This design was run with modified .lib files in place of the original ASAP7 PDK's. Gate delays, capacitances and power were changed (see the excerpt below), so these are not the results of the original ASAP7. The PDK's .lef, .gds and wire RC files are unchanged.

$ cat config.mk
export PLATFORM = asap7
export DESIGN_NAME = mult_div_seq
export DESIGN_NICKNAME = d
export VERILOG_FILES = /design/src/rtl/mult_div_seq.sv
export SDC_FILE = /design/constraint.sdc
export NUM_CORES = 1
export LEC_CHECK = 0
export BC_NLDM_LIB_FILES = /design/modified/asap7sc7p5t_AO_RVT_FF_nldm_211120.lib /design/modified/asap7sc7p5t_INVBUF_RVT_FF_nldm_220122.lib /design/modified/asap7sc7p5t_OA_RVT_FF_nldm_211120.lib /design/modified/asap7sc7p5t_SIMPLE_RVT_FF_nldm_211120.lib /design/modified/asap7sc7p5t_SEQ_RVT_FF_nldm_220123.lib
export BUFFER_PORTS_ARGS = -buffer_cell BUFx2_ASAP7_75t_R
export CORE_AREA = 1 1 27.3 27.5
export CORNER = BC
export CTS_CLUSTER_DIAMETER = 10
export DETAILED_ROUTE_END_ITERATION = 6
export DIE_AREA = 0 0 28.3 28.5
export HOLD_SLACK_MARGIN = 12.0
export MAX_ROUTING_LAYER = M5
export PLACE_DENSITY = 0.67
export SETUP_SLACK_MARGIN = 50.0
export SKIP_LAST_GASP = 1
export SLEW_MARGIN = 20
export SYNTH_ARGS = -nofsm -noshare
export SYNTH_HDL_FRONTEND = slang
export SYNTH_SLANG_ARGS = --single-unit
export TNS_END_PERCENT = 5
$ cat constraint.sdc
# times in ps, capacitances in fF
create_clock -name clk -period 620 [get_ports clk]
set_input_delay 31 -clock clk [delete_from_list [all_inputs] [get_ports clk]]
set_output_delay 31 -clock clk [all_outputs]
set_load 0.5 [all_outputs]
$ cat src/rtl/mult_div_seq.sv
// Multi-cycle signed MULT/DIV unit with HI/LO result registers (MIPS-style).
// Radix-2 iteration on operand magnitudes, followed by a single sign-fix cycle.
module mult_div_seq #(
  parameter int DATA_W = 32
) (
  input  logic              clk,
  input  logic              reset,
  input  logic              start,
  input  logic              MDControl,
  input  logic [DATA_W-1:0] a,
  input  logic [DATA_W-1:0] b,
  output logic              busy,
  output logic              done,
  output logic              divZero,
  output logic [DATA_W-1:0] hi,
  output logic [DATA_W-1:0] lo
);

  localparam int ACC_W = 2 * DATA_W;
  localparam logic [5:0] LAST_ITER = 6'(DATA_W - 1);
  localparam logic [5:0] CNT_MAX   = 6'(DATA_W);

  typedef enum logic [1:0] {S_IDLE, S_ITER, S_FIX, S_DONE} state_t;

  state_t                r_state, w_next;
  logic                  r_op, r_sign_a, r_sign_b, r_dz;
  logic [DATA_W-1:0]     r_mag_a, r_mag_b;
  logic [ACC_W-1:0]      r_acc;
  logic [5:0]            r_cnt;
  logic [DATA_W-1:0]     r_hi, r_lo;

  logic                  w_div_zero;
  logic [DATA_W:0]       w_mul_sum;
  logic [DATA_W:0]       w_rem_sh;
  logic [DATA_W+1:0]     w_diff;
  logic                  w_ge;
  logic [ACC_W-1:0]      w_step;
  logic [ACC_W-1:0]      w_prod;
  logic [DATA_W-1:0]     w_fix_hi, w_fix_lo;

  // 0x80000000 negates to itself, which read as unsigned is the correct magnitude 2^31.
  function automatic logic [DATA_W-1:0] f_mag(input logic signed [DATA_W-1:0] x);
    logic signed [DATA_W-1:0] n;
    n = -x;
    return x[DATA_W-1] ? DATA_W'(n) : DATA_W'(x);
  endfunction

  function automatic logic [DATA_W-1:0] f_neg_w(input logic signed [DATA_W-1:0] x,
                                                input logic neg);
    logic signed [DATA_W-1:0] n;
    n = -x;
    return neg ? DATA_W'(n) : DATA_W'(x);
  endfunction

  function automatic logic [ACC_W-1:0] f_neg_acc(input logic signed [ACC_W-1:0] x,
                                                 input logic neg);
    logic signed [ACC_W-1:0] n;
    n = -x;
    return neg ? ACC_W'(n) : ACC_W'(x);
  endfunction

  assign w_div_zero = MDControl && (b == '0);

  // MULT: acc = {partial, multiplier}; add multiplicand on LSB, shift right with carry.
  assign w_mul_sum = {1'b0, r_acc[ACC_W-1:DATA_W]} + (r_acc[0] ? {1'b0, r_mag_a} : '0);

  // DIV: acc = {remainder, dividend/quotient}; restoring subtract after left shift.
  assign w_rem_sh = {r_acc[ACC_W-1:DATA_W], r_acc[DATA_W-1]};
  assign w_diff   = {1'b0, w_rem_sh} - {2'b00, r_mag_b};
  assign w_ge     = ~w_diff[DATA_W+1];

  always_comb begin
    w_step = r_acc;
    if (r_op)
      w_step = {(w_ge ? w_diff[DATA_W-1:0] : w_rem_sh[DATA_W-1:0]), r_acc[DATA_W-2:0], w_ge};
    else
      w_step = {w_mul_sum, r_acc[DATA_W-1:1]};
  end

  always_comb begin
    w_prod   = f_neg_acc(r_acc, r_sign_a ^ r_sign_b);
    w_fix_hi = w_prod[ACC_W-1:DATA_W];
    w_fix_lo = w_prod[DATA_W-1:0];
    if (r_op) begin
      w_fix_hi = f_neg_w(r_acc[ACC_W-1:DATA_W], r_sign_a);
      w_fix_lo = f_neg_w(r_acc[DATA_W-1:0], r_sign_a ^ r_sign_b);
    end
  end

  always_ff @(posedge clk) begin
    if (reset) r_state <= S_IDLE;
    else       r_state <= w_next;
  end

  always_comb begin
    w_next = r_state;
    unique case (r_state)
      S_IDLE: if (start) w_next = w_div_zero ? S_DONE : S_ITER;
      S_ITER: if (r_cnt == LAST_ITER) w_next = S_FIX;
      S_FIX:  w_next = S_DONE;
      S_DONE: w_next = S_IDLE;
    endcase
  end

  always_comb begin
    busy    = (r_state == S_ITER) || (r_state == S_FIX);
    done    = (r_state == S_DONE);
    divZero = (r_state == S_DONE) && r_dz;
  end

  always_ff @(posedge clk) begin
    if (reset) begin
      r_cnt <= '0;
      r_dz  <= 1'b0;
      r_hi  <= '0;
      r_lo  <= '0;
    end else begin
      unique case (r_state)
        S_IDLE: if (start) begin
          r_op     <= MDControl;
          r_sign_a <= a[DATA_W-1];
          r_sign_b <= b[DATA_W-1];
          r_mag_a  <= f_mag(a);
          r_mag_b  <= f_mag(b);
          r_cnt    <= '0;
          r_dz     <= w_div_zero;
          r_acc    <= {{DATA_W{1'b0}}, (MDControl ? f_mag(a) : f_mag(b))};
        end
        S_ITER: begin
          r_acc <= w_step;
          if (r_cnt != CNT_MAX) r_cnt <= r_cnt + 6'd1;
        end
        S_FIX: begin
          r_hi <= w_fix_hi;
          r_lo <= w_fix_lo;
        end
        S_DONE: ;
      endcase
    end
  end

  assign hi = r_hi;
  assign lo = r_lo;

endmodule

$ cat asap7_excerpts/config.mk
# From asap7/config.mk (excerpt)
# The design's config.mk overrides what is set with ?=.
export DONT_USE_CELLS          = *x1p*_ASAP7* *xp*_ASAP7*
export DONT_USE_CELLS          += SDF* ICG*
export MIN_ROUTING_LAYER       ?= M2
export MIN_CLK_ROUTING_LAYER   ?= M4
export MAX_ROUTING_LAYER       ?= M7
$ cat asap7_excerpts/tech.lef
# From asap7/lef/asap7_tech_1x_201209.lef (excerpt)
LAYER M2
  TYPE ROUTING ;
  DIRECTION HORIZONTAL ;
  WIDTH 0.018 ;
  PITCH 0.045 0.036 ;
END M2
LAYER M3
  TYPE ROUTING ;
  DIRECTION VERTICAL ;
  PITCH 0.036 ;
  WIDTH 0.018 ;
END M3
LAYER M4
  TYPE ROUTING ;
  DIRECTION HORIZONTAL ;
  PITCH 0.048 ;
  WIDTH 0.024 ;
END M4
LAYER M5
  TYPE ROUTING ;
  DIRECTION VERTICAL ;
  PITCH 0.048 ;
  WIDTH 0.024 ;
END M5
LAYER M6
  TYPE ROUTING ;
  DIRECTION HORIZONTAL ;
  PITCH 0.064 ;
  WIDTH 0.032 ;
END M6
LAYER M7
  TYPE ROUTING ;
  DIRECTION VERTICAL ;
  PITCH 0.064 ;
  WIDTH 0.032 ;
  TYPE ROUTING ;
  DIRECTION VERTICAL ;
END M7
# From asap7/lef/asap7sc7p5t_28_R_1x_220121a.lef (excerpt)
SITE asap7sc7p5t
  CLASS CORE ;
  SIZE 0.054 BY 0.270 ;
END asap7sc7p5t
$ cat asap7_excerpts/setRC.tcl
# From asap7/setRC.tcl (excerpt)
# kohm/um and fF/um, for estimates until the routed wires are extracted.
set_layer_rc -layer M2 -resistance 4.62311E-02 -capacitance 1.84542E-01
set_layer_rc -layer M3 -resistance 3.63251E-02 -capacitance 1.53955E-01
set_layer_rc -layer M4 -resistance 2.03083E-02 -capacitance 1.89434E-01
set_layer_rc -layer M5 -resistance 1.93005E-02 -capacitance 1.71593E-01
set_layer_rc -layer M6 -resistance 1.18619E-02 -capacitance 1.76146E-01
set_layer_rc -layer M7 -resistance 1.25311E-02 -capacitance 1.47030E-01
set_wire_rc -signal -resistance 3.23151E-02 -capacitance 1.73323E-01
set_wire_rc -clock -resistance 5.13971E-02 -capacitance 1.44549E-01
$ cat asap7_excerpts/modified/cells.lib
/* Modified .lib (not the original ASAP7 values) */
/* An excerpt, not the whole library; the values are the modified ones that the flow read. Cells:
   for some kinds of gate, the type with the most total area after synthesis (run 1). It also covers
   part of the worst setup path after synthesis (run 1). Delay tables are given for some arcs of
   that path, cut to the rows and columns near its slews and loads. Of an arc's conditions, only
   those that set its delay on the path are kept. The other tables are samples, cut to their first
   index points. Units and nominal conditions, the same in each file, are given once. Everything
   else is left out. */
/* /design/modified/asap7sc7p5t_AO_RVT_FF_nldm_211120.lib (modified) */
library (asap7sc7p5t_AO_RVT_FF_nldm_211120) {
  delay_model : table_lookup;
  capacitive_load_unit (1,ff);
  leakage_power_unit : "1pW";
  time_unit : "1ps";
  voltage_unit : "1V";
  input_threshold_pct_fall : 50;
  input_threshold_pct_rise : 50;
  nom_voltage : 0.77;
  output_threshold_pct_fall : 50;
  output_threshold_pct_rise : 50;
  slew_lower_threshold_pct_fall : 10;
  slew_lower_threshold_pct_rise : 10;
  slew_upper_threshold_pct_fall : 90;
  slew_upper_threshold_pct_rise : 90;
  lu_table_template (delay_template_7x7_x1) {
    variable_1 : input_net_transition;
    variable_2 : total_output_net_capacitance;
  }
  cell (AO21x1_ASAP7_75t_R) {
    area : 0.08748;
    leakage_power () {
      value : 58.2307;
    }
    pin (Y) {
      direction : output;
      function : "(A1 * A2) + (B)";
    }
    pin (A1) {
      direction : input;
      capacitance : 0.626208;
    }
    pin (A2) {
      direction : input;
      capacitance : 0.640515;
    }
    pin (B) {
      direction : input;
      capacitance : 0.640808;
    }
  }
  cell (AO221x1_ASAP7_75t_R) {
    area : 0.1458;
    pin (Y) {
      direction : output;
      function : "(A1 * A2) + (B1 * B2) + (C)";
      timing () {
        related_pin : "A2";
        timing_sense : positive_unate;
        timing_type : combinational;
        when : "(A1 * !B1 * !B2 * !C)";
        cell_rise (delay_template_7x7_x1) {
          index_1 ("5, 10");
          index_2 ("0.72, 1.44");
          values ( \
            "13.2232, 14.9433", \
            "13.8648, 15.582" \
          );
        }
      }
    }
    pin (A1) {
      direction : input;
      capacitance : 0.529642;
    }
    pin (A2) {
      direction : input;
      capacitance : 0.495114;
    }
    pin (B1) {
      direction : input;
      capacitance : 0.576139;
    }
    pin (B2) {
      direction : input;
      capacitance : 0.542962;
    }
    pin (C) {
      direction : input;
      capacitance : 0.539756;
    }
  }
}
/* /design/modified/asap7sc7p5t_INVBUF_RVT_FF_nldm_220122.lib (modified) */
library (asap7sc7p5t_INVBUF_RVT_FF_nldm_211120) {
  lu_table_template (delay_template_7x7_x1) {
    variable_1 : input_net_transition;
    variable_2 : total_output_net_capacitance;
  }
  cell (BUFx2_ASAP7_75t_R) {
    area : 0.0729;
    leakage_power () {
      value : 70.4527;
    }
    pin (Y) {
      direction : output;
      function : "A";
    }
    pin (A) {
      direction : input;
      capacitance : 0.4097;
    }
  }
  cell (BUFx3_ASAP7_75t_R) {
    area : 0.08748;
    pin (Y) {
      direction : output;
      function : "A";
      timing () {
        related_pin : "A";
        timing_sense : positive_unate;
        timing_type : combinational;
        cell_rise (delay_template_7x7_x1) {
          index_1 ("5, 10, 20");
          index_2 ("2.88, 5.76, 11.52");
          values ( \
            "12.0763, 14.7133, 19.5497", \
            "13.4476, 16.0746, 20.9041", \
            "15.9205, 18.5589, 23.3492" \
          );
        }
      }
    }
    pin (A) {
      direction : input;
      capacitance : 0.492394;
    }
  }
  cell (INVx1_ASAP7_75t_R) {
    area : 0.04374;
    leakage_power () {
      value : 26.7453;
    }
    pin (Y) {
      direction : output;
      function : "!A";
      timing () {
        related_pin : "A";
        timing_sense : negative_unate;
        timing_type : combinational;
        cell_rise (delay_template_7x7_x1) {
          index_1 ("5, 10");
          index_2 ("0.72, 1.44");
          values ( \
            "2.88291, 3.9791", \
            "3.70332, 4.91255" \
          );
        }
      }
    }
    pin (A) {
      direction : input;
      capacitance : 0.629019;
    }
  }
}
/* /design/modified/asap7sc7p5t_OA_RVT_FF_nldm_211120.lib (modified) */
library (asap7sc7p5t_OA_RVT_FF_nldm_211120) {
  lu_table_template (delay_template_7x7_x1) {
    variable_1 : input_net_transition;
    variable_2 : total_output_net_capacitance;
  }
  power_lut_template (power_template_7x7_x1) {
    variable_1 : input_transition_time;
    variable_2 : total_output_net_capacitance;
  }
  cell (OA211x2_ASAP7_75t_R) {
    area : 0.11664;
    pin (Y) {
      direction : output;
      function : "(A1 * B * C) + (A2 * B * C)";
      timing () {
        related_pin : "A2";
        timing_sense : positive_unate;
        timing_type : combinational;
        cell_fall (delay_template_7x7_x1) {
          index_1 ("10, 20, 40");
          index_2 ("1.44, 2.88, 5.76");
          values ( \
            "17.197, 19.2308, 22.5536", \
            "19.4302, 21.4643, 24.7506", \
            "23.546, 25.5634, 28.8668" \
          );
        }
      }
    }
    pin (A1) {
      direction : input;
      capacitance : 0.427521;
    }
    pin (A2) {
      direction : input;
      capacitance : 0.450631;
    }
    pin (B) {
      direction : input;
      capacitance : 0.345243;
    }
    pin (C) {
      direction : input;
      capacitance : 0.353336;
    }
  }
  cell (OA21x2_ASAP7_75t_R) {
    area : 0.10206;
    leakage_power () {
      value : 76.9554;
    }
    pin (Y) {
      direction : output;
      function : "(A1 * B) + (A2 * B)";
      internal_power () {
        related_pin : "B";
        when : "(!A1 * A2)";
        rise_power (power_template_7x7_x1) {
          index_1 ("5, 10, 20");
          index_2 ("1.44, 2.88, 5.76");
          values ( \
            "0.336072, 0.351625, 0.368956", \
            "0.32694, 0.34146, 0.359713", \
            "0.319578, 0.329969, 0.33637" \
          );
        }
      }
    }
    pin (A1) {
      direction : input;
      capacitance : 0.488502;
    }
    pin (A2) {
      direction : input;
      capacitance : 0.512307;
    }
    pin (B) {
      direction : input;
      capacitance : 0.502694;
    }
  }
}
/* /design/modified/asap7sc7p5t_SIMPLE_RVT_FF_nldm_211120.lib (modified) */
library (asap7sc7p5t_SIMPLE_RVT_FF_nldm_250407) {
  lu_table_template (delay_template_7x7) {
    variable_1 : input_net_transition;
    variable_2 : total_output_net_capacitance;
  }
  power_lut_template (power_template_7x7) {
    variable_1 : input_transition_time;
    variable_2 : total_output_net_capacitance;
  }
  cell (AND2x2_ASAP7_75t_R) {
    area : 0.08748;
    cell_leakage_power : 77.6811;
    leakage_power () {
      value : 77.6811;
    }
    pin (Y) {
      direction : output;
      function : "(A * B)";
      timing () {
        related_pin : "A";
        timing_sense : positive_unate;
        timing_type : combinational;
        cell_rise (delay_template_7x7) {
          index_1 ("5, 10");
          index_2 ("1.44, 2.88, 5.76");
          values ( \
            "8.79588, 10.302, 12.9001", \
            "9.38298, 10.8877, 13.4823" \
          );
        }
      }
    }
    pin (A) {
      direction : input;
      capacitance : 0.401524;
    }
    pin (B) {
      direction : input;
      capacitance : 0.409678;
    }
  }
  cell (FAx1_ASAP7_75t_R) {
    area : 0.20412;
    pin (CON) {
      direction : output;
      function : "(!A * !B) + (!A * !CI) + (!B * !CI)";
      timing () {
        related_pin : "B";
        timing_sense : negative_unate;
        timing_type : combinational;
        when : "(A * !CI)";
        cell_fall (delay_template_7x7) {
          index_1 ("5, 10");
          index_2 ("1.44, 2.88, 5.76");
          values ( \
            "12.47, 17.2929, 26.7842", \
            "13.6336, 18.4833, 28.0021" \
          );
        }
      }
    }
    pin (SN) {
      direction : output;
      function : "(A * B * !CI) + (A * !B * CI) + (!A * B * CI) + (!A * !B * !CI)";
    }
    pin (A) {
      direction : input;
      capacitance : 1.94112;
    }
    pin (B) {
      direction : input;
      capacitance : 2.12988;
    }
    pin (CI) {
      direction : input;
      capacitance : 1.56873;
    }
  }
  cell (MAJx2_ASAP7_75t_R) {
    area : 0.13122;
    cell_leakage_power : 74.1345;
    leakage_power () {
      value : 74.1345;
    }
    pin (Y) {
      direction : output;
      function : "(A * B) + (A * C) + (B * C)";
    }
    pin (A) {
      direction : input;
      capacitance : 0.627085;
    }
    pin (B) {
      direction : input;
      capacitance : 1.18816;
    }
    pin (C) {
      direction : input;
      capacitance : 1.02321;
    }
  }
  cell (NAND2x1_ASAP7_75t_R) {
    area : 0.08748;
    cell_leakage_power : 35.7812;
    leakage_power () {
      value : 35.7812;
    }
    pin (Y) {
      direction : output;
      function : "(!A) + (!B)";
      timing () {
        related_pin : "A";
        timing_sense : negative_unate;
        timing_type : combinational;
        cell_rise (delay_template_7x7) {
          index_1 ("5, 10, 20");
          index_2 ("0.72, 1.44");
          values ( \
            "5.50601, 6.92761", \
            "6.66973, 8.09982", \
            "8.72895, 10.4305" \
          );
        }
      }
    }
    pin (A) {
      direction : input;
      capacitance : 0.938713;
    }
    pin (B) {
      direction : input;
      capacitance : 0.940078;
    }
  }
  cell (NOR2x1_ASAP7_75t_R) {
    area : 0.08748;
    cell_leakage_power : 33.0285;
    leakage_power () {
      value : 33.0285;
    }
    pin (Y) {
      direction : output;
      function : "(!A * !B)";
      timing () {
        related_pin : "A";
        timing_sense : negative_unate;
        timing_type : combinational;
        cell_rise (delay_template_7x7) {
          index_1 ("5, 10");
          index_2 ("0.72, 1.44, 2.88");
          values ( \
            "6.45256, 8.24906, 11.7628", \
            "7.61158, 9.46542, 12.9967" \
          );
        }
      }
    }
    pin (A) {
      direction : input;
      capacitance : 0.882446;
    }
    pin (B) {
      direction : input;
      capacitance : 0.894394;
    }
  }
  cell (OR3x1_ASAP7_75t_R) {
    area : 0.08748;
    cell_leakage_power : 35.6753;
    leakage_power () {
      value : 35.6753;
    }
    pin (Y) {
      direction : output;
      function : "(A) + (B) + (C)";
      timing () {
        related_pin : "A";
        timing_sense : positive_unate;
        timing_type : combinational;
        cell_rise (delay_template_7x7) {
          index_1 ("20, 40, 80");
          index_2 ("0.72, 1.44");
          values ( \
            "7.72189, 8.94754", \
            "9.09979, 10.3433", \
            "10.7022, 11.9923" \
          );
        }
      }
    }
    pin (A) {
      direction : input;
      capacitance : 0.490271;
    }
    pin (B) {
      direction : input;
      capacitance : 0.45989;
    }
    pin (C) {
      direction : input;
      capacitance : 0.484701;
    }
  }
  cell (XNOR2x2_ASAP7_75t_R) {
    area : 0.16038;
    cell_leakage_power : 140.472;
    leakage_power () {
      value : 140.472;
    }
    pin (Y) {
      direction : output;
      function : "(A * B) + (!A * !B)";
      internal_power () {
        related_pin : "B";
        rise_power (power_template_7x7) {
          index_1 ("5, 10, 20");
          index_2 ("1.44, 2.88");
          values ( \
            "1.38376, 1.4056", \
            "1.37054, 1.39107", \
            "1.36253, 1.38347" \
          );
        }
      }
    }
    pin (A) {
      direction : input;
      capacitance : 1.11471;
    }
    pin (B) {
      direction : input;
      capacitance : 1.04477;
    }
  }
  cell (XOR2x2_ASAP7_75t_R) {
    area : 0.16038;
    pin (Y) {
      direction : output;
      function : "(A * !B) + (!A * B)";
      timing () {
        related_pin : "B";
        timing_sense : non_unate;
        timing_type : combinational;
        cell_rise (delay_template_7x7) {
          index_1 ("5, 10");
          index_2 ("1.44, 2.88");
          values ( \
            "22.5685, 25.0558", \
            "24.1225, 26.6169" \
          );
        }
      }
    }
    pin (A) {
      direction : input;
      capacitance : 1.0257;
    }
    pin (B) {
      direction : input;
      capacitance : 1.11419;
    }
  }
}
/* /design/modified/asap7sc7p5t_SEQ_RVT_FF_nldm_220123.lib (modified) */
library (asap7sc7p5t_SEQ_RVT_FF_nldm_220123) {
  lu_table_template (delay_template_7x7) {
    variable_1 : input_net_transition;
    variable_2 : total_output_net_capacitance;
  }
  power_lut_template (passive_power_template_7x1) {
    variable_1 : input_transition_time;
  }
  cell (DFFHQNx1_ASAP7_75t_R) {
    area : 0.2916;
    leakage_power () {
      value : 111.517;
    }
    pin (QN) {
      direction : output;
      function : "IQN";
      timing () {
        related_pin : "CLK";
        timing_sense : non_unate;
        timing_type : rising_edge;
        cell_rise (delay_template_7x7) {
          index_1 ("5, 10");
          index_2 ("0.72, 1.44");
          values ( \
            "32.4047, 35.6028", \
            "33.9147, 37.0745" \
          );
        }
      }
    }
    pin (CLK) {
      direction : input;
      capacitance : 0.401948;
      internal_power () {
        when : "(!D * !QN)";
        fall_power (passive_power_template_7x1) {
          index_1 ("5, 10, 20");
          values ( \
            "0.890524, 0.883336, 0.876938" \
          );
        }
      }
    }
    pin (D) {
      direction : input;
      capacitance : 0.478439;
    }
    ff (IQN,IQNN) {
      clocked_on : "CLK";
      next_state : "!D";
    }
  }
}
# results with the modified .lib
# After elaboration in Yosys (flattened, before gate mapping)
# Index checks and enable logic that the tools add are counted.
[word_totals] out_inout_bits=67 input_bits=68 ff_bits=204 elab_cells=61
[classes] n_eq_ne=8 addsub=8 bitwise_logic=3 reduce_logical=11 mux=20
[ops] op="$mux W32" count=9
[ops] op="$mux W64" count=3
[ops] op="$neg A32 Y32" count=4
[ops] op="$pmux W64 S2" count=1
[ops] op="$neg A64 Y64" count=1
[ops] op="$sub A33 B32 Y34" count=1
[ops] op="$add A32 B32 Y33" count=1
[ops] op="$logic_not A32 Y1" count=1
[ops] op="$mux W6" count=2
[ops] op="$pmux W6 S2" count=1
[ops] op="$reduce_and A3 Y1" count=3
[ops] op="$pmux W2 S4" count=1
[ops] op="$add A6 B1 Y6 const B" count=1
[ops] op="$eq A6 B5 Y1 const B" count=1
[ops] op="$mux W2" count=3
[ops] op="$ne A6 B6 Y1 const B" count=1
[ops] op="$eq A2 B2 Y1 const B" count=2
[ops] op="$ne A2 B2 Y1 const B" count=2
[ops] op="$reduce_and A2 Y1" count=2
[ops] op="$eq A2 B1 Y1 const B" count=1
[ops] op="$logic_and A1 B1 Y1" count=2
[ops] op="$logic_not A2 Y1" count=1
[ops] op="$ne A2 B1 Y1 const B" count=1
[ops] op="$not A1 Y1" count=2
[ops] op="3 further kinds" count=3

# Logic depth before layout (Yosys ltp)
# Gate-level depths: netlist (run 1).
[logic_depth] ltp_word=5 mapped_depth=17 ltp_nobuf=12

# Worst setup path after synthesis (run 1)
# Ideal clock, no wire load.
[synth_timing] path_kind="flip-flop to flip-flop" from="register r_acc[0]" to="register r_acc[53]" arrival_time_ps=300.7 setup_ps=14.4 period_less_slack_ps=315.1 required_ps=605.6 path_buffers=6 stages_incl_launch_ff=18 setup_slack_ps=304.9 path_cell_list="DFFHQNx1 BUFx3 BUFx3 BUFx3 BUFx3 BUFx2 OR3x1 BUFx2 FAx1 AO21x1 AO32x1 AO22x1 AO221x1 OA211x2 OR2x2 AO21x1 XOR2x2 AO221x1"
[synth_via] elab_chain_len=4
[synth_lines] element="start, declared" line="28" rtl="logic [ACC_W-1:0] r_acc;"
[synth_lines] element="start signal, assigned" line="127" rtl="r_acc <= {{DATA_W{1'b0}}, (MDControl ? f_mag(a) : f_mag(b))};"
[synth_lines] element="start signal, assigned" line="130" rtl="r_acc <= w_step;"
[synth_lines] element="$mux W32" line="65" rtl="assign w_mul_sum = {1'b0, r_acc[ACC_W-1:DATA_W]} + (r_acc[0] ? {1'b0, r_mag_a} : '0);"
[synth_lines] element="$add A32 B32 Y33" line="65"
[synth_lines] element="$mux W64" line="74" rtl="if (r_op)"
[synth_lines] element="$pmux W64 S2" line="118" rtl="unique case (r_state)"
# Every way passes these cells.
# A chain may end at the register's enable or synchronous reset.

# Final worst setup path (run 1)
[layout_timing] from="register r_state[1]" to="output port busy"
[layout_via] elab_chain_len=2 elab_cells_between_ends=3 classes_between="eq/ne: 2; reduce/logical: 1"
[layout_lines] element="start, declared" line="25" rtl="state_t r_state, w_next;"
[layout_lines] element="start signal, assigned" line="92" rtl="else r_state <= w_next;"
[layout_lines] element="$eq A2 B1 Y1 or $eq A2 B2 Y1 (tied branches)" line="106" rtl="busy = (r_state == S_ITER) || (r_state == S_FIX);"
[layout_lines] element="$logic_or A1 B1 Y1 (*)" line="106"
[layout_lines] element="end, declared" line="12" rtl="output logic busy,"
# Mark *: on every way between the ends. The rest lies on a longest branch, timed or not.

# Use of the excerpt's cells after synthesis (run 1)
[synth_cell_usage] cell="DFFHQNx1" count=204 total_area_um2=59.486
[synth_cell_usage] cell="XNOR2x2" count=194 total_area_um2=31.114
[synth_cell_usage] cell="OA21x2" count=198 total_area_um2=20.208
[synth_cell_usage] cell="AO21x1" count=209 total_area_um2=18.283
[synth_cell_usage] cell="BUFx2" count=235 total_area_um2=17.132
[synth_cell_usage] cell="AND2x2" count=172 total_area_um2=15.047
[synth_cell_usage] cell="OA211x2" count=121 total_area_um2=14.113
[synth_cell_usage] cell="NAND2x1" count=126 total_area_um2=11.022
[synth_cell_usage] cell="OR3x1" count=100 total_area_um2=8.748
[synth_cell_usage] cell="INVx1" count=180 total_area_um2=7.873
[synth_cell_usage] cell="NOR2x1" count=86 total_area_um2=7.523
[synth_cell_usage] cell="XOR2x2" count=35 total_area_um2=5.613
[synth_cell_usage] cell="MAJx2" count=39 total_area_um2=5.118
[synth_cell_usage] cell="AO221x1" count=29 total_area_um2=4.228
[synth_cell_usage] cell="BUFx3" count=10 total_area_um2=0.875
[synth_cell_usage] cell="FAx1" count=2 total_area_um2=0.408
[synth_cell_usage] cell="types not in the excerpt (31)" count=406 total_area_um2=46.641
[synth_cell_usage] cell="all cells" count=2346 total_area_um2=273.433

# Worst setup path after synthesis (run 1), arc by arc
# Ideal clock, no wire load.
[synth_path_start] path_kind="flip-flop to flip-flop" launch_clk_at_ps=0.0
[synth_path_arcs] cell="DFFHQNx1" pins="CLK to QN" edge_in_out="rise to rise" in_slew_ps=0.0 load_cap_fF=1.30 cell_delay_ps=33.5
[synth_path_arcs] cell="BUFx3" pins="A to Y" edge_in_out="rise to rise" in_slew_ps=15.8 load_cap_fF=5.52 cell_delay_ps=17.3
[synth_path_arcs] cell="BUFx3" pins="A to Y" edge_in_out="rise to rise" in_slew_ps=13.0 load_cap_fF=6.23 cell_delay_ps=17.2
[synth_path_arcs] cell="BUFx3" pins="A to Y" edge_in_out="rise to rise" in_slew_ps=14.2 load_cap_fF=7.30 cell_delay_ps=18.4
[synth_path_arcs] cell="BUFx3" pins="A to Y" edge_in_out="rise to rise" in_slew_ps=16.2 load_cap_fF=7.28 cell_delay_ps=18.9
[synth_path_arcs] cell="BUFx2" pins="A to Y" edge_in_out="rise to rise" in_slew_ps=16.2 load_cap_fF=6.96 cell_delay_ps=21.9
[synth_path_arcs] cell="OR3x1" pins="A to Y" edge_in_out="rise to rise" in_slew_ps=21.5 load_cap_fF=0.41 cell_delay_ps=7.3
[synth_path_arcs] cell="BUFx2" pins="A to Y" edge_in_out="rise to rise" in_slew_ps=3.3 load_cap_fF=2.56 cell_delay_ps=12.8
[synth_path_arcs] cell="FAx1" pins="B to CON" edge_in_out="rise to fall" in_slew_ps=9.8 load_cap_fF=2.92 cell_delay_ps=18.6
[synth_path_arcs] cell="AO21x1" pins="B to Y" edge_in_out="fall to fall" in_slew_ps=30.7 load_cap_fF=0.52 cell_delay_ps=12.9
[synth_path_arcs] cell="AO32x1" pins="A3 to Y" edge_in_out="fall to fall" in_slew_ps=4.5 load_cap_fF=2.02 cell_delay_ps=17.3
[synth_path_arcs] cell="AO22x1" pins="B1 to Y" edge_in_out="fall to fall" in_slew_ps=10.0 load_cap_fF=1.95 cell_delay_ps=15.5
[synth_path_arcs] cell="AO221x1" pins="A1 to Y" edge_in_out="fall to fall" in_slew_ps=9.4 load_cap_fF=2.18 cell_delay_ps=17.4
[synth_path_arcs] cell="OA211x2" pins="A2 to Y" edge_in_out="fall to fall" in_slew_ps=10.6 load_cap_fF=0.94 cell_delay_ps=16.6
[synth_path_arcs] cell="OR2x2" pins="B to Y" edge_in_out="fall to fall" in_slew_ps=7.3 load_cap_fF=2.18 cell_delay_ps=10.5
[synth_path_arcs] cell="AO21x1" pins="A1 to Y" edge_in_out="fall to fall" in_slew_ps=5.7 load_cap_fF=1.11 cell_delay_ps=10.5
[synth_path_arcs] cell="XOR2x2" pins="B to Y" edge_in_out="fall to rise" in_slew_ps=6.1 load_cap_fF=0.49 cell_delay_ps=21.3
[synth_path_arcs] cell="AO221x1" pins="A2 to Y" edge_in_out="rise to rise" in_slew_ps=6.0 load_cap_fF=0.48 cell_delay_ps=12.8
[synth_path_end] arrival_time_ps=300.7 required_ps=605.6 setup_slack_ps=304.9

# results with the modified .lib
==> impl_metrics.ini, run 1 <==
[min_path]
timing.hold.worst.class = input pin to register
holdPathStages = 5

[route]
remaining_drc_errors = 0
mean_routed_wirelength_per_cell_um = 2.82
drt_first_iter_violations = 557
detailroute.wirelength.m4_um = 723
routed_length_on_m3_um = 3600
wirelength_um = 7370
m2_length_um = 2850
viasPerCell = 8.28
detail-route-antenna-nets = 0
vias = 21700
drt_pass1_iterations = 4

[final_layout]
design_area_um2 = 288
nets = 2433
n_fill_cell = 3331
area.growth.synth_to_final_pct = 5.26
layout.cells.most_common_list = 240 x BUFx2_ASAP7_75t_R, 209 x AO21x1_ASAP7_75t_R, 203 x DFFHQNx1_ASAP7_75t_R
drive_above_1_share = 0.479
layout.cells.non_filler = 2617
post-route-util = 0.419
antenna_cells_inserted = 0
commonest_non_fill_non_tap_cell_in_the_layout = BUFx2_ASAP7_75t_R

[grt]
grt_overflow = 0
grt_first_pass_wirelength_um = 10900
grt_pass1_vias = 18900
grt_start_max_net_pins = 84
grtUsageTotal = 0.137

[clock_network]
clock_tree.htree_level_count = 1
cts_num_sinks = 204
post_cts.repair.setup_buffers = 0
cts-root-to-sink-buffers = 3
cts_tree = built
number_of_buffers_created_by_cts = 17
cts_root_buffer_type = BUFx8_ASAP7_75t_R
post_cts_resized = 0
cts-hold-fix-buffers = 105
cts.clk_slew.worst_paths_ps = 11
clkLatencyLatePin_ps = 57

[pwr]
p_clk_frac = 0.145
total_power_mw = 3.17
power.share.combinational = 0.550
powerDensity_nw_per_um2 = 11000
power.share.sequential = 0.305
cell_internal_pwr_mw = 2.10
vdd_drop_max_mv = 4.05
reported_net_switching_power_mw = 1.07
power_leakage_nw = 152
power.share.switching = 0.337

[die]
fp.dieArea_um2 = 807
die_h_um = 28.5
pin_count = 135
initial_utilization = 0.398
num_rows = 97
core_area_um2 = 687
dieWidth_um = 28.3

[synth]
ys_top_cells_by_area = DFFHQNx1_ASAP7_75t_R 22%, XNOR2x2_ASAP7_75t_R 11%, OA21x2_ASAP7_75t_R 7.4%
yosys_most_used_dff = DFFHQNx1_ASAP7_75t_R
synth-seq-cells = 204
synthDistinctLibCells = 47
synth-async-reset-ratio = 0
synth_sequential_area_ratio = 0.218
synth_fp_nets = 2416
synth.largest_area_cell = DFFHQNx1_ASAP7_75t_R
yosysWarningCount = 1
synth.avg_cell_area_um2 = 0.117
netlist_area_pre_place_um2 = 273
yosys.area.top_type_share = 0.218
post_synth_inst_count = 2346

[setup_path]
setup.worst_path.class = register to primary output
critical_path.startpoint = r_state[1]
critical_path_sink = busy
ff2ff_setup_slack_ps = 286
worst_setup_path_start_kind = register
r2r-end = r_acc[60]
endpoint_kind = primary output
cp.arrival_ps = 310
cpMaxStageDelayCell = NAND2x1_ASAP7_75t_R
crit_chain = INVx1, NAND2x1, BUFx3, NAND2x1, BUFx2
worst-path-max-fanout = 43
worst_ep_required_time_ps = 589
crit_top_cell = NAND2x1_ASAP7_75t_R
worst_path_largest_cell_delay_ps = 63
worstReg2RegStart = r_acc[0]
worstRegToRegCells = 11

[sta]
final.period_utilization = 0.549
tns_ps = 0
final_period_minus_worst_setup_slack_ps = 341
timing.final.ws_setup_ps = 279
slew_violations = 0
final-hold-violation-count = 0
hold_slack_ps = 15.1
clock-skew-final_ps = 5.45
maxClockFrequency_mhz = 2940
setup_viol = 0
worst-slew-pin-transition_ps = 216
timing.slew.headroom = 0.326
grt_setup_unrepaired = false

[job]
cap_violations = 0

[placed_design]
place_inst = 2482
gp_congestion = 0.695
post-dp-hpwl_um = 5550
worst_setup_slack_post_dpl_ps = 300
io_port_bufs = 134
place_area_um2 = 273

[status]
run_status = finished, final reports clean
==> cell families (layout without fill, tap and decap cells) <==
logic type                 after synthesis  in the layout  share of synthesized area
xor gates and xnor gates               245            245                      0.145
buffers and inverters                  429            457                     0.0962
AOI/OAI and AO/OA                      696            696                      0.276
DFF                                    204            204                      0.218
and+or+nand+nor                        731            731                      0.245
adders and majority gates               41             41                     0.0202
==> cell type report <==
type,count,area [um^2],area share
multi-input cells,1713,188,0.652
flip-flops and latches,204,59.5,0.207
repair buffers,246,18.0,0.0627
inverters,181,7.93,0.0276
well taps,243,7.09,0.0246
clock buffers,23,6.31,0.0219
clock inverters,7,1.31,0.00456
==> layer usage <==
metal,up-vias,GRT usage,part of all wire
M5,0,0.0188,0.027
M3,1448,0.214,0.49
M7,-,-,0
M4,139,0.0182,0.098
M1,8053,-,-
M2,12000,0.257,0.39
M6,0,-,0
==> synthesized netlist by cell type, drive strengths merged, types with 3 or more instances <==
master / number
AND2: 172
AND3: 73
AND4: 42
AND5: 15
AO21: 209
AO22: 15
AO221: 29
AO222: 8
AO32: 16
AOI21: 39
AOI22: 4
BUF: 248
DFFHQN: 204
INV: 181
MAJ: 39
NAND2: 126
NAND3: 5
NOR2: 86
NOR3: 7
OA21: 198
OA211: 121
OA22: 8
OA222: 3
OA31: 6
OAI21: 31
OR2: 64
OR3: 105
OR4: 25
OR5: 11
XNOR2: 210
XOR2: 35
==> sequential cells by signal, summed over array words and instances, names as in the netlist <==
signal	flops
r_acc	64
hi	32
lo	32
r_mag_a	32
r_mag_b	32
r_cnt	6
r_state	2
r_dz	1
r_op	1
r_sign_a	1
r_sign_b	1
==> worst max-delay path: cells and delay by family, from the launching register on <==
family	cells	cell delay (ps)
buffers and inverters	3	101
DFF	1	59
and+or+nand+nor	2	69
==> how the worst min path moves through the flow <==
stage / from / to / slack [ps]
4_1_cts: a[28] / r_mag_a[28] / 12
6_report: a[1] / r_mag_a[1] / 15
3_3_place_gp: r_dz / r_dz / 35
2_1_floorplan: a[0] / r_mag_a[0] / 30
5_1_grt: a[28] / r_mag_a[28] / 14
3_5_place_dp: r_dz / r_dz / 35
==> power groups by stage <==
| stage | clock, mW | sequential, mW | combinational, mW |
|---|---|---|---|
| final | 0.460 | 0.969 | 1.74 |
| after CTS | 0.462 | 0.964 | 1.72 |
| after floorplan | 0 | 0.820 | 1.70 |
| after global routing | 0.477 | 0.974 | 1.79 |
| after detailed placement | 0 | 0.979 | 1.71 |
| after global placement | 0 | 0.978 | 1.70 |
(Power assumes the default switching activity.)
==> run 2: changes to the inputs <==
==> constraint.sdc (replaced) <==
# times in ps, capacitances in fF
create_clock -name clk -period 320 [get_ports clk]
set_input_delay 16 -clock clk [delete_from_list [all_inputs] [get_ports clk]]
set_output_delay 16 -clock clk [all_outputs]
set_load 0.5 [all_outputs]
# results with the modified .lib
==> run 2 against run 1 <==
  * Register-to-register slack got worse by 230 ps
  * Final cell count up 5.8%
  * Largest cell class unchanged
  * Power up 95%
  * Critical path type is now register to register
  * Critical path depth up 2
  * Largest power group unchanged
  * First-iteration DRC count fell by 5.2%
  * Sequential share of layout area down 0.74 points
==> impl_metrics.ini, run 2 (synthesis results as in run 1) <==
[status]
run_status = finished, final reports clean

[clock_network]
post_cts_resized = 0
number_of_buffers_created_by_cts = 17
cts.clk_slew.worst_paths_ps = 12
cts_num_sinks = 204
clkLatencyLatePin_ps = 56
cts-root-to-sink-buffers = 3
cts_tree = built
post_cts.repair.setup_buffers = 0
clock_tree.htree_level_count = 1
cts_root_buffer_type = BUFx8_ASAP7_75t_R

[final_layout]
area.growth.synth_to_final_pct = 9.15
commonest_non_fill_non_tap_cell_in_the_layout = BUFx2_ASAP7_75t_R
max_ffs_per_register = 64
multi_input_gate_area_um2 = 188
registers.top_by_ff_count = r_acc
nets = 2586
regArea_um2 = 59.5
antenna_cells_inserted = 0
drive_above_1_share = 0.511
layout.cells.most_common_list = 363 x BUFx2_ASAP7_75t_R, 209 x AO21x1_ASAP7_75t_R, 203 x DFFHQNx1_ASAP7_75t_R
n_fill_cell = 3315

[min_path]
timing.hold.worst.class = input pin to register
holdPathStages = 5

[sta]
setup_viol = 0
final_period_minus_worst_setup_slack_ps = 266
final-hold-violation-count = 0
tns_ps = 0
timing.final.ws_setup_ps = 54.2
final.period_utilization = 0.831
clock-skew-final_ps = 6.04
grt_setup_unrepaired = false
slew_violations = 0
worst-slew-pin-transition_ps = 227
maxClockFrequency_mhz = 3760
timing.slew.headroom = 0.292

[die]
initial_utilization = 0.398
die_h_um = 28.5
dieWidth_um = 28.3
num_rows = 97
fp.dieArea_um2 = 807
core_area_um2 = 687
pin_count = 135

[pwr]
power.share.switching = 0.339
power.share.combinational = 0.578
vdd_drop_max_mv = 7.73
reported_net_switching_power_mw = 2.10
cell_internal_pwr_mw = 4.08
p_clk_frac = 0.135
powerDensity_nw_per_um2 = 20700
power_leakage_nw = 159
power.share.sequential = 0.287
total_power_mw = 6.18

[route]
viasPerCell = 8.06
vias = 22300
drt_first_iter_violations = 528
drt_pass1_iterations = 4
remaining_drc_errors = 0
detail-route-antenna-nets = 0
wirelength_um = 7520
mean_routed_wirelength_per_cell_um = 2.72

[grt]
grt_overflow = 0
grtUsageTotal = 0.140
grt_start_max_net_pins = 66
grt_pass1_vias = 19900
grt_first_pass_wirelength_um = 11200

[setup_path]
worst-path-max-fanout = 65
setup.worst_path.class = register to register
worstRegToRegCells = 7
endpoint_kind = register
cp.arrival_ps = 315
worst_ep_required_time_ps = 369
worst_setup_path_start_kind = register

[job]
cap_violations = 0

[placed_design]
post-dp-hpwl_um = 5700
gp_congestion = 0.734
io_port_bufs = 134
worst_setup_slack_post_dpl_ps = 60.1
run 2: stage by stage:
step / hold slack [ps] / util / std cells / cell area, um^2
5_1_grt: 13.4 / 0.434 / 2769 / 298
2_1_floorplan: 15.4 / - / 2346 / 274
3_3_place_gp: 31.3 / 0.401 / 2513 / 275
3_5_place_dp: 31.7 / 0.401 / 2513 / 275
6_report: 14.9 / 0.434 / 2769 / 298
4_1_cts: 12.2 / 0.434 / 2769 / 298
run 2: metal layers:
layer / track usage / share of wire / wire [um]
M3: 0.222 / 0.49 / 3680
M5: 0.0213 / 0.031 / 231
M4: 0.0224 / 0.11 / 805
M6: - / 0 / 0
M7: - / 0 / 0
M2: 0.255 / 0.37 / 2800
run 2: power groups by stage:
stage | clock network, mW | registers, mW | logic [mW]
2_1_floorplan | 0 | 1.59 | 3.31
3_3_place_gp | 0 | 1.79 | 3.43
3_5_place_dp | 0 | 1.80 | 3.44
4_1_cts | 0.838 | 1.77 | 3.53
5_1_grt | 0.867 | 1.78 | 3.68
6_report | 0.836 | 1.77 | 3.57
run 2: final timing paths:
| check | start | slack, ps | end |
|---|---|---|---|
| max | r_state[0] | 54 | r_acc[63] |
| min | reset | 15 | r_acc[28] |
| max reg2reg | r_state[0] | 54 | r_acc[63] |
| min reg2reg | r_dz | 35 | r_dz |
run 2: layout make-up:
type	instances	share of cell area
tap	243	0.0237
sequential	204	0.199
clock inverter	8	0.00234
inverter	181	0.0266
timing repair buffer	399	0.100
clock buffer	21	0.0191
multi-input combinational	1713	0.629
run 2: worst max-delay path, stage by stage, from the launching register on:
cell and delay (ps):
DFFHQNx1_ASAP7_75t_R 36, BUFx3_ASAP7_75t_R 38, INVx1_ASAP7_75t_R 19, OAI21x1_ASAP7_75t_R 15, OR2x2_ASAP7_75t_R 24, AO221x1_ASAP7_75t_R 28, OA21x2_ASAP7_75t_R 11, OA21x2_ASAP7_75t_R 11
run 2: timing repair:
| item | CTS | global route |
|---|---|---|
| setup endpoints to repair | 0 | 0 |
| hold buffers | 227 | 0 |
| hold endpoints to repair | 95 | 0 |
==> run 3: changes to the inputs <==
==> constraint.sdc (replaced) <==
# times in ps, capacitances in fF
create_clock -name clk -period 270 [get_ports clk]
set_input_delay 13.5 -clock clk [delete_from_list [all_inputs] [get_ports clk]]
set_output_delay 13.5 -clock clk [all_outputs]
set_load 0.5 [all_outputs]
# results with the modified .lib
==> run 3 against run 2 <==
  * Sequential power rose by 16%
  * Wire length up 0.98%
  * Via count up 1.7%
  * Maximum frequency increased by 12%
  * Sequential cell count unchanged
  * Critical path type unchanged
  * Largest cell class unchanged
  * Highest routed layer unchanged
==> impl_metrics.ini, run 3 (synthesis results as in run 1) <==
[status]
run_status = finished, final reports clean

[sta]
setup_viol = 0
final-hold-violation-count = 0
worst-slew-pin-transition_ps = 164
clock-skew-final_ps = 5.19
final.period_utilization = 0.879
tns_ps = 0
timing.final.ws_setup_ps = 32.8
timing.slew.headroom = 0.488
slew_violations = 0
maxClockFrequency_mhz = 4220
grt_setup_unrepaired = true
final_period_minus_worst_setup_slack_ps = 237

[die]
die_h_um = 28.5
pin_count = 135
dieWidth_um = 28.3
fp.dieArea_um2 = 807
initial_utilization = 0.398
core_area_um2 = 687
num_rows = 97

[final_layout]
layout.cells.most_common_list = 377 x BUFx2_ASAP7_75t_R, 209 x AO21x1_ASAP7_75t_R, 198 x OA21x2_ASAP7_75t_R
registers.top_by_ff_count = r_acc
nets = 2657
n_fill_cell = 3361
max_ffs_per_register = 64
drive_above_1_share = 0.529
commonest_non_fill_non_tap_cell_in_the_layout = BUFx2_ASAP7_75t_R
area.growth.synth_to_final_pct = 11.8
antenna_cells_inserted = 0

[setup_path]
ff2ff_setup_slack_ps = 33
worst_path_largest_cell_delay_ps = 46
path_delay_family = compound AO/OA/AOI/OAI gates
worst-path-max-fanout = 25
r2r-end = r_acc[52]
crit_chain = BUFx3, INVx1, OA222x2, OA31x2, OAI21x1, NAND2x1, AO21x1, OR2x2, AND3x1, XNOR2x2, AO222x2
cpMaxStageDelayCell = DFFHQNx1_ASAP7_75t_R
endpoint_kind = register
worst_ep_required_time_ps = 317
timing.critical_path.depth = 11
path_buf_inv = 2
setup.worst_path.class = register to register
worstRegToRegCells = 11
worstReg2RegStart = r_acc[31]
cp.arrival_ps = 285
worst_setup_path_start_kind = register

[clock_network]
number_of_buffers_created_by_cts = 17
cts-root-to-sink-buffers = 3
cts_tree = built
clkLatencyLatePin_ps = 56
cts_num_sinks = 204
cts_root_buffer_type = BUFx8_ASAP7_75t_R
clock_tree.htree_level_count = 1
cts.clk_slew.worst_paths_ps = 11

[min_path]
holdPathStages = 5
hold_start = reset
min_to = r_acc[27]
timing.hold.worst.class = input pin to register

[pwr]
total_power_mw = 7.49
power_leakage_nw = 165
vdd_drop_max_mv = 7.61
powerDensity_nw_per_um2 = 24500

[placed_design]
worst_setup_slack_post_dpl_ps = 23.7
post-dp-hpwl_um = 5840
io_port_bufs = 134
gp_congestion = 0.724

[route]
remaining_drc_errors = 0
detailroute.wirelength.m4_um = 839
routed_length_on_m3_um = 3790
m2_length_um = 2780
mean_routed_wirelength_per_cell_um = 2.67
vias = 22700
wirelength_um = 7590
drt_pass1_iterations = 4
drt_first_iter_violations = 527
detail-route-antenna-nets = 0
viasPerCell = 7.99

[grt]
grt_start_max_net_pins = 66
grtUsageTotal = 0.141
grt_overflow = 0
grt_first_pass_wirelength_um = 11300
grt_pass1_vias = 20200

[job]
cap_violations = 0
-- run 3: cell count changes in the layout (fill, tap and decap cells not counted), moves of 3 or more --
cell,change
DFFHQNx2_ASAP7_75t_R,+10
BUFx3_ASAP7_75t_R,+50
DFFHQNx1_ASAP7_75t_R,-10
BUFx6f_ASAP7_75t_R,+3
INVx2_ASAP7_75t_R,+3
BUFx2_ASAP7_75t_R,+14
-- run 3: worst min-delay path, cell delays in order --
cell and delay (ps):
BUFx2_ASAP7_75t_R 9, BUFx2_ASAP7_75t_R 10, BUFx2_ASAP7_75t_R 14, OR2x2_ASAP7_75t_R 20, AOI21x1_ASAP7_75t_R 7
-- run 3: metrics by stage --
| stage | util | hold slack [ps] | std cells | cell area [um^2] |
|---|---|---|---|---|
| after floorplan | - | 12.9 | 2346 | 274 |
| after global placement | 0.406 | 28.8 | 2553 | 279 |
| after detailed placement | 0.406 | 29.0 | 2553 | 279 |
| after CTS | 0.443 | 12.2 | 2830 | 305 |
| after global routing | 0.445 | 12.7 | 2840 | 306 |
| final | 0.445 | 13.1 | 2840 | 306 |
-- run 3: final cells by class --
cell class              instances  area (um^2)  area share
multi-input cells            1713          188       0.614
flip-flops and latches        204         59.6       0.195
repair buffers                470         36.5       0.119
inverters                     181         7.95      0.0260
well taps                     243         7.09      0.0232
clock buffers                  23         6.23      0.0204
clock inverters                 6        0.510     0.00167
-- run 3: metal layers --
metal | global-route usage | share of wire
M2 | 0.259 | 0.37
M3 | 0.228 | 0.50
M4 | 0.0201 | 0.11
M5 | 0.0181 | 0.025
M6 | - | 0
M7 | - | 0
-- run 3: how the worst max path moves through the flow --
stage	from	end	slack (ps)
final	r_acc[31]	r_acc[52]	33
after global placement	r_acc[0]	r_acc[61]	25
after global routing	r_acc[0]	r_acc[60]	29
after floorplan	r_acc[0]	r_acc[53]	-11
after detailed placement	r_acc[0]	r_acc[61]	24
after CTS	r_acc[0]	r_acc[56]	40
-- run 3: timing repair --
item	CTS	global route
gates resized for setup	13	7
endpoints found under the hold margin	108	0
endpoints found under the setup margin	39	46
gates cloned	2	1
hold buffers	240	0
setup buffers	6	9
pin swaps	3	7
-- run 3: report_power, final --
part	total, mW	internal [mW]	leakage, nW	switching, mW
sequential	2.05	1.76	23.8	0.284
clock	1.03	0.628	5.29	0.399
combinational	4.42	2.61	136	1.80
total	7.49	5.01	165	2.49
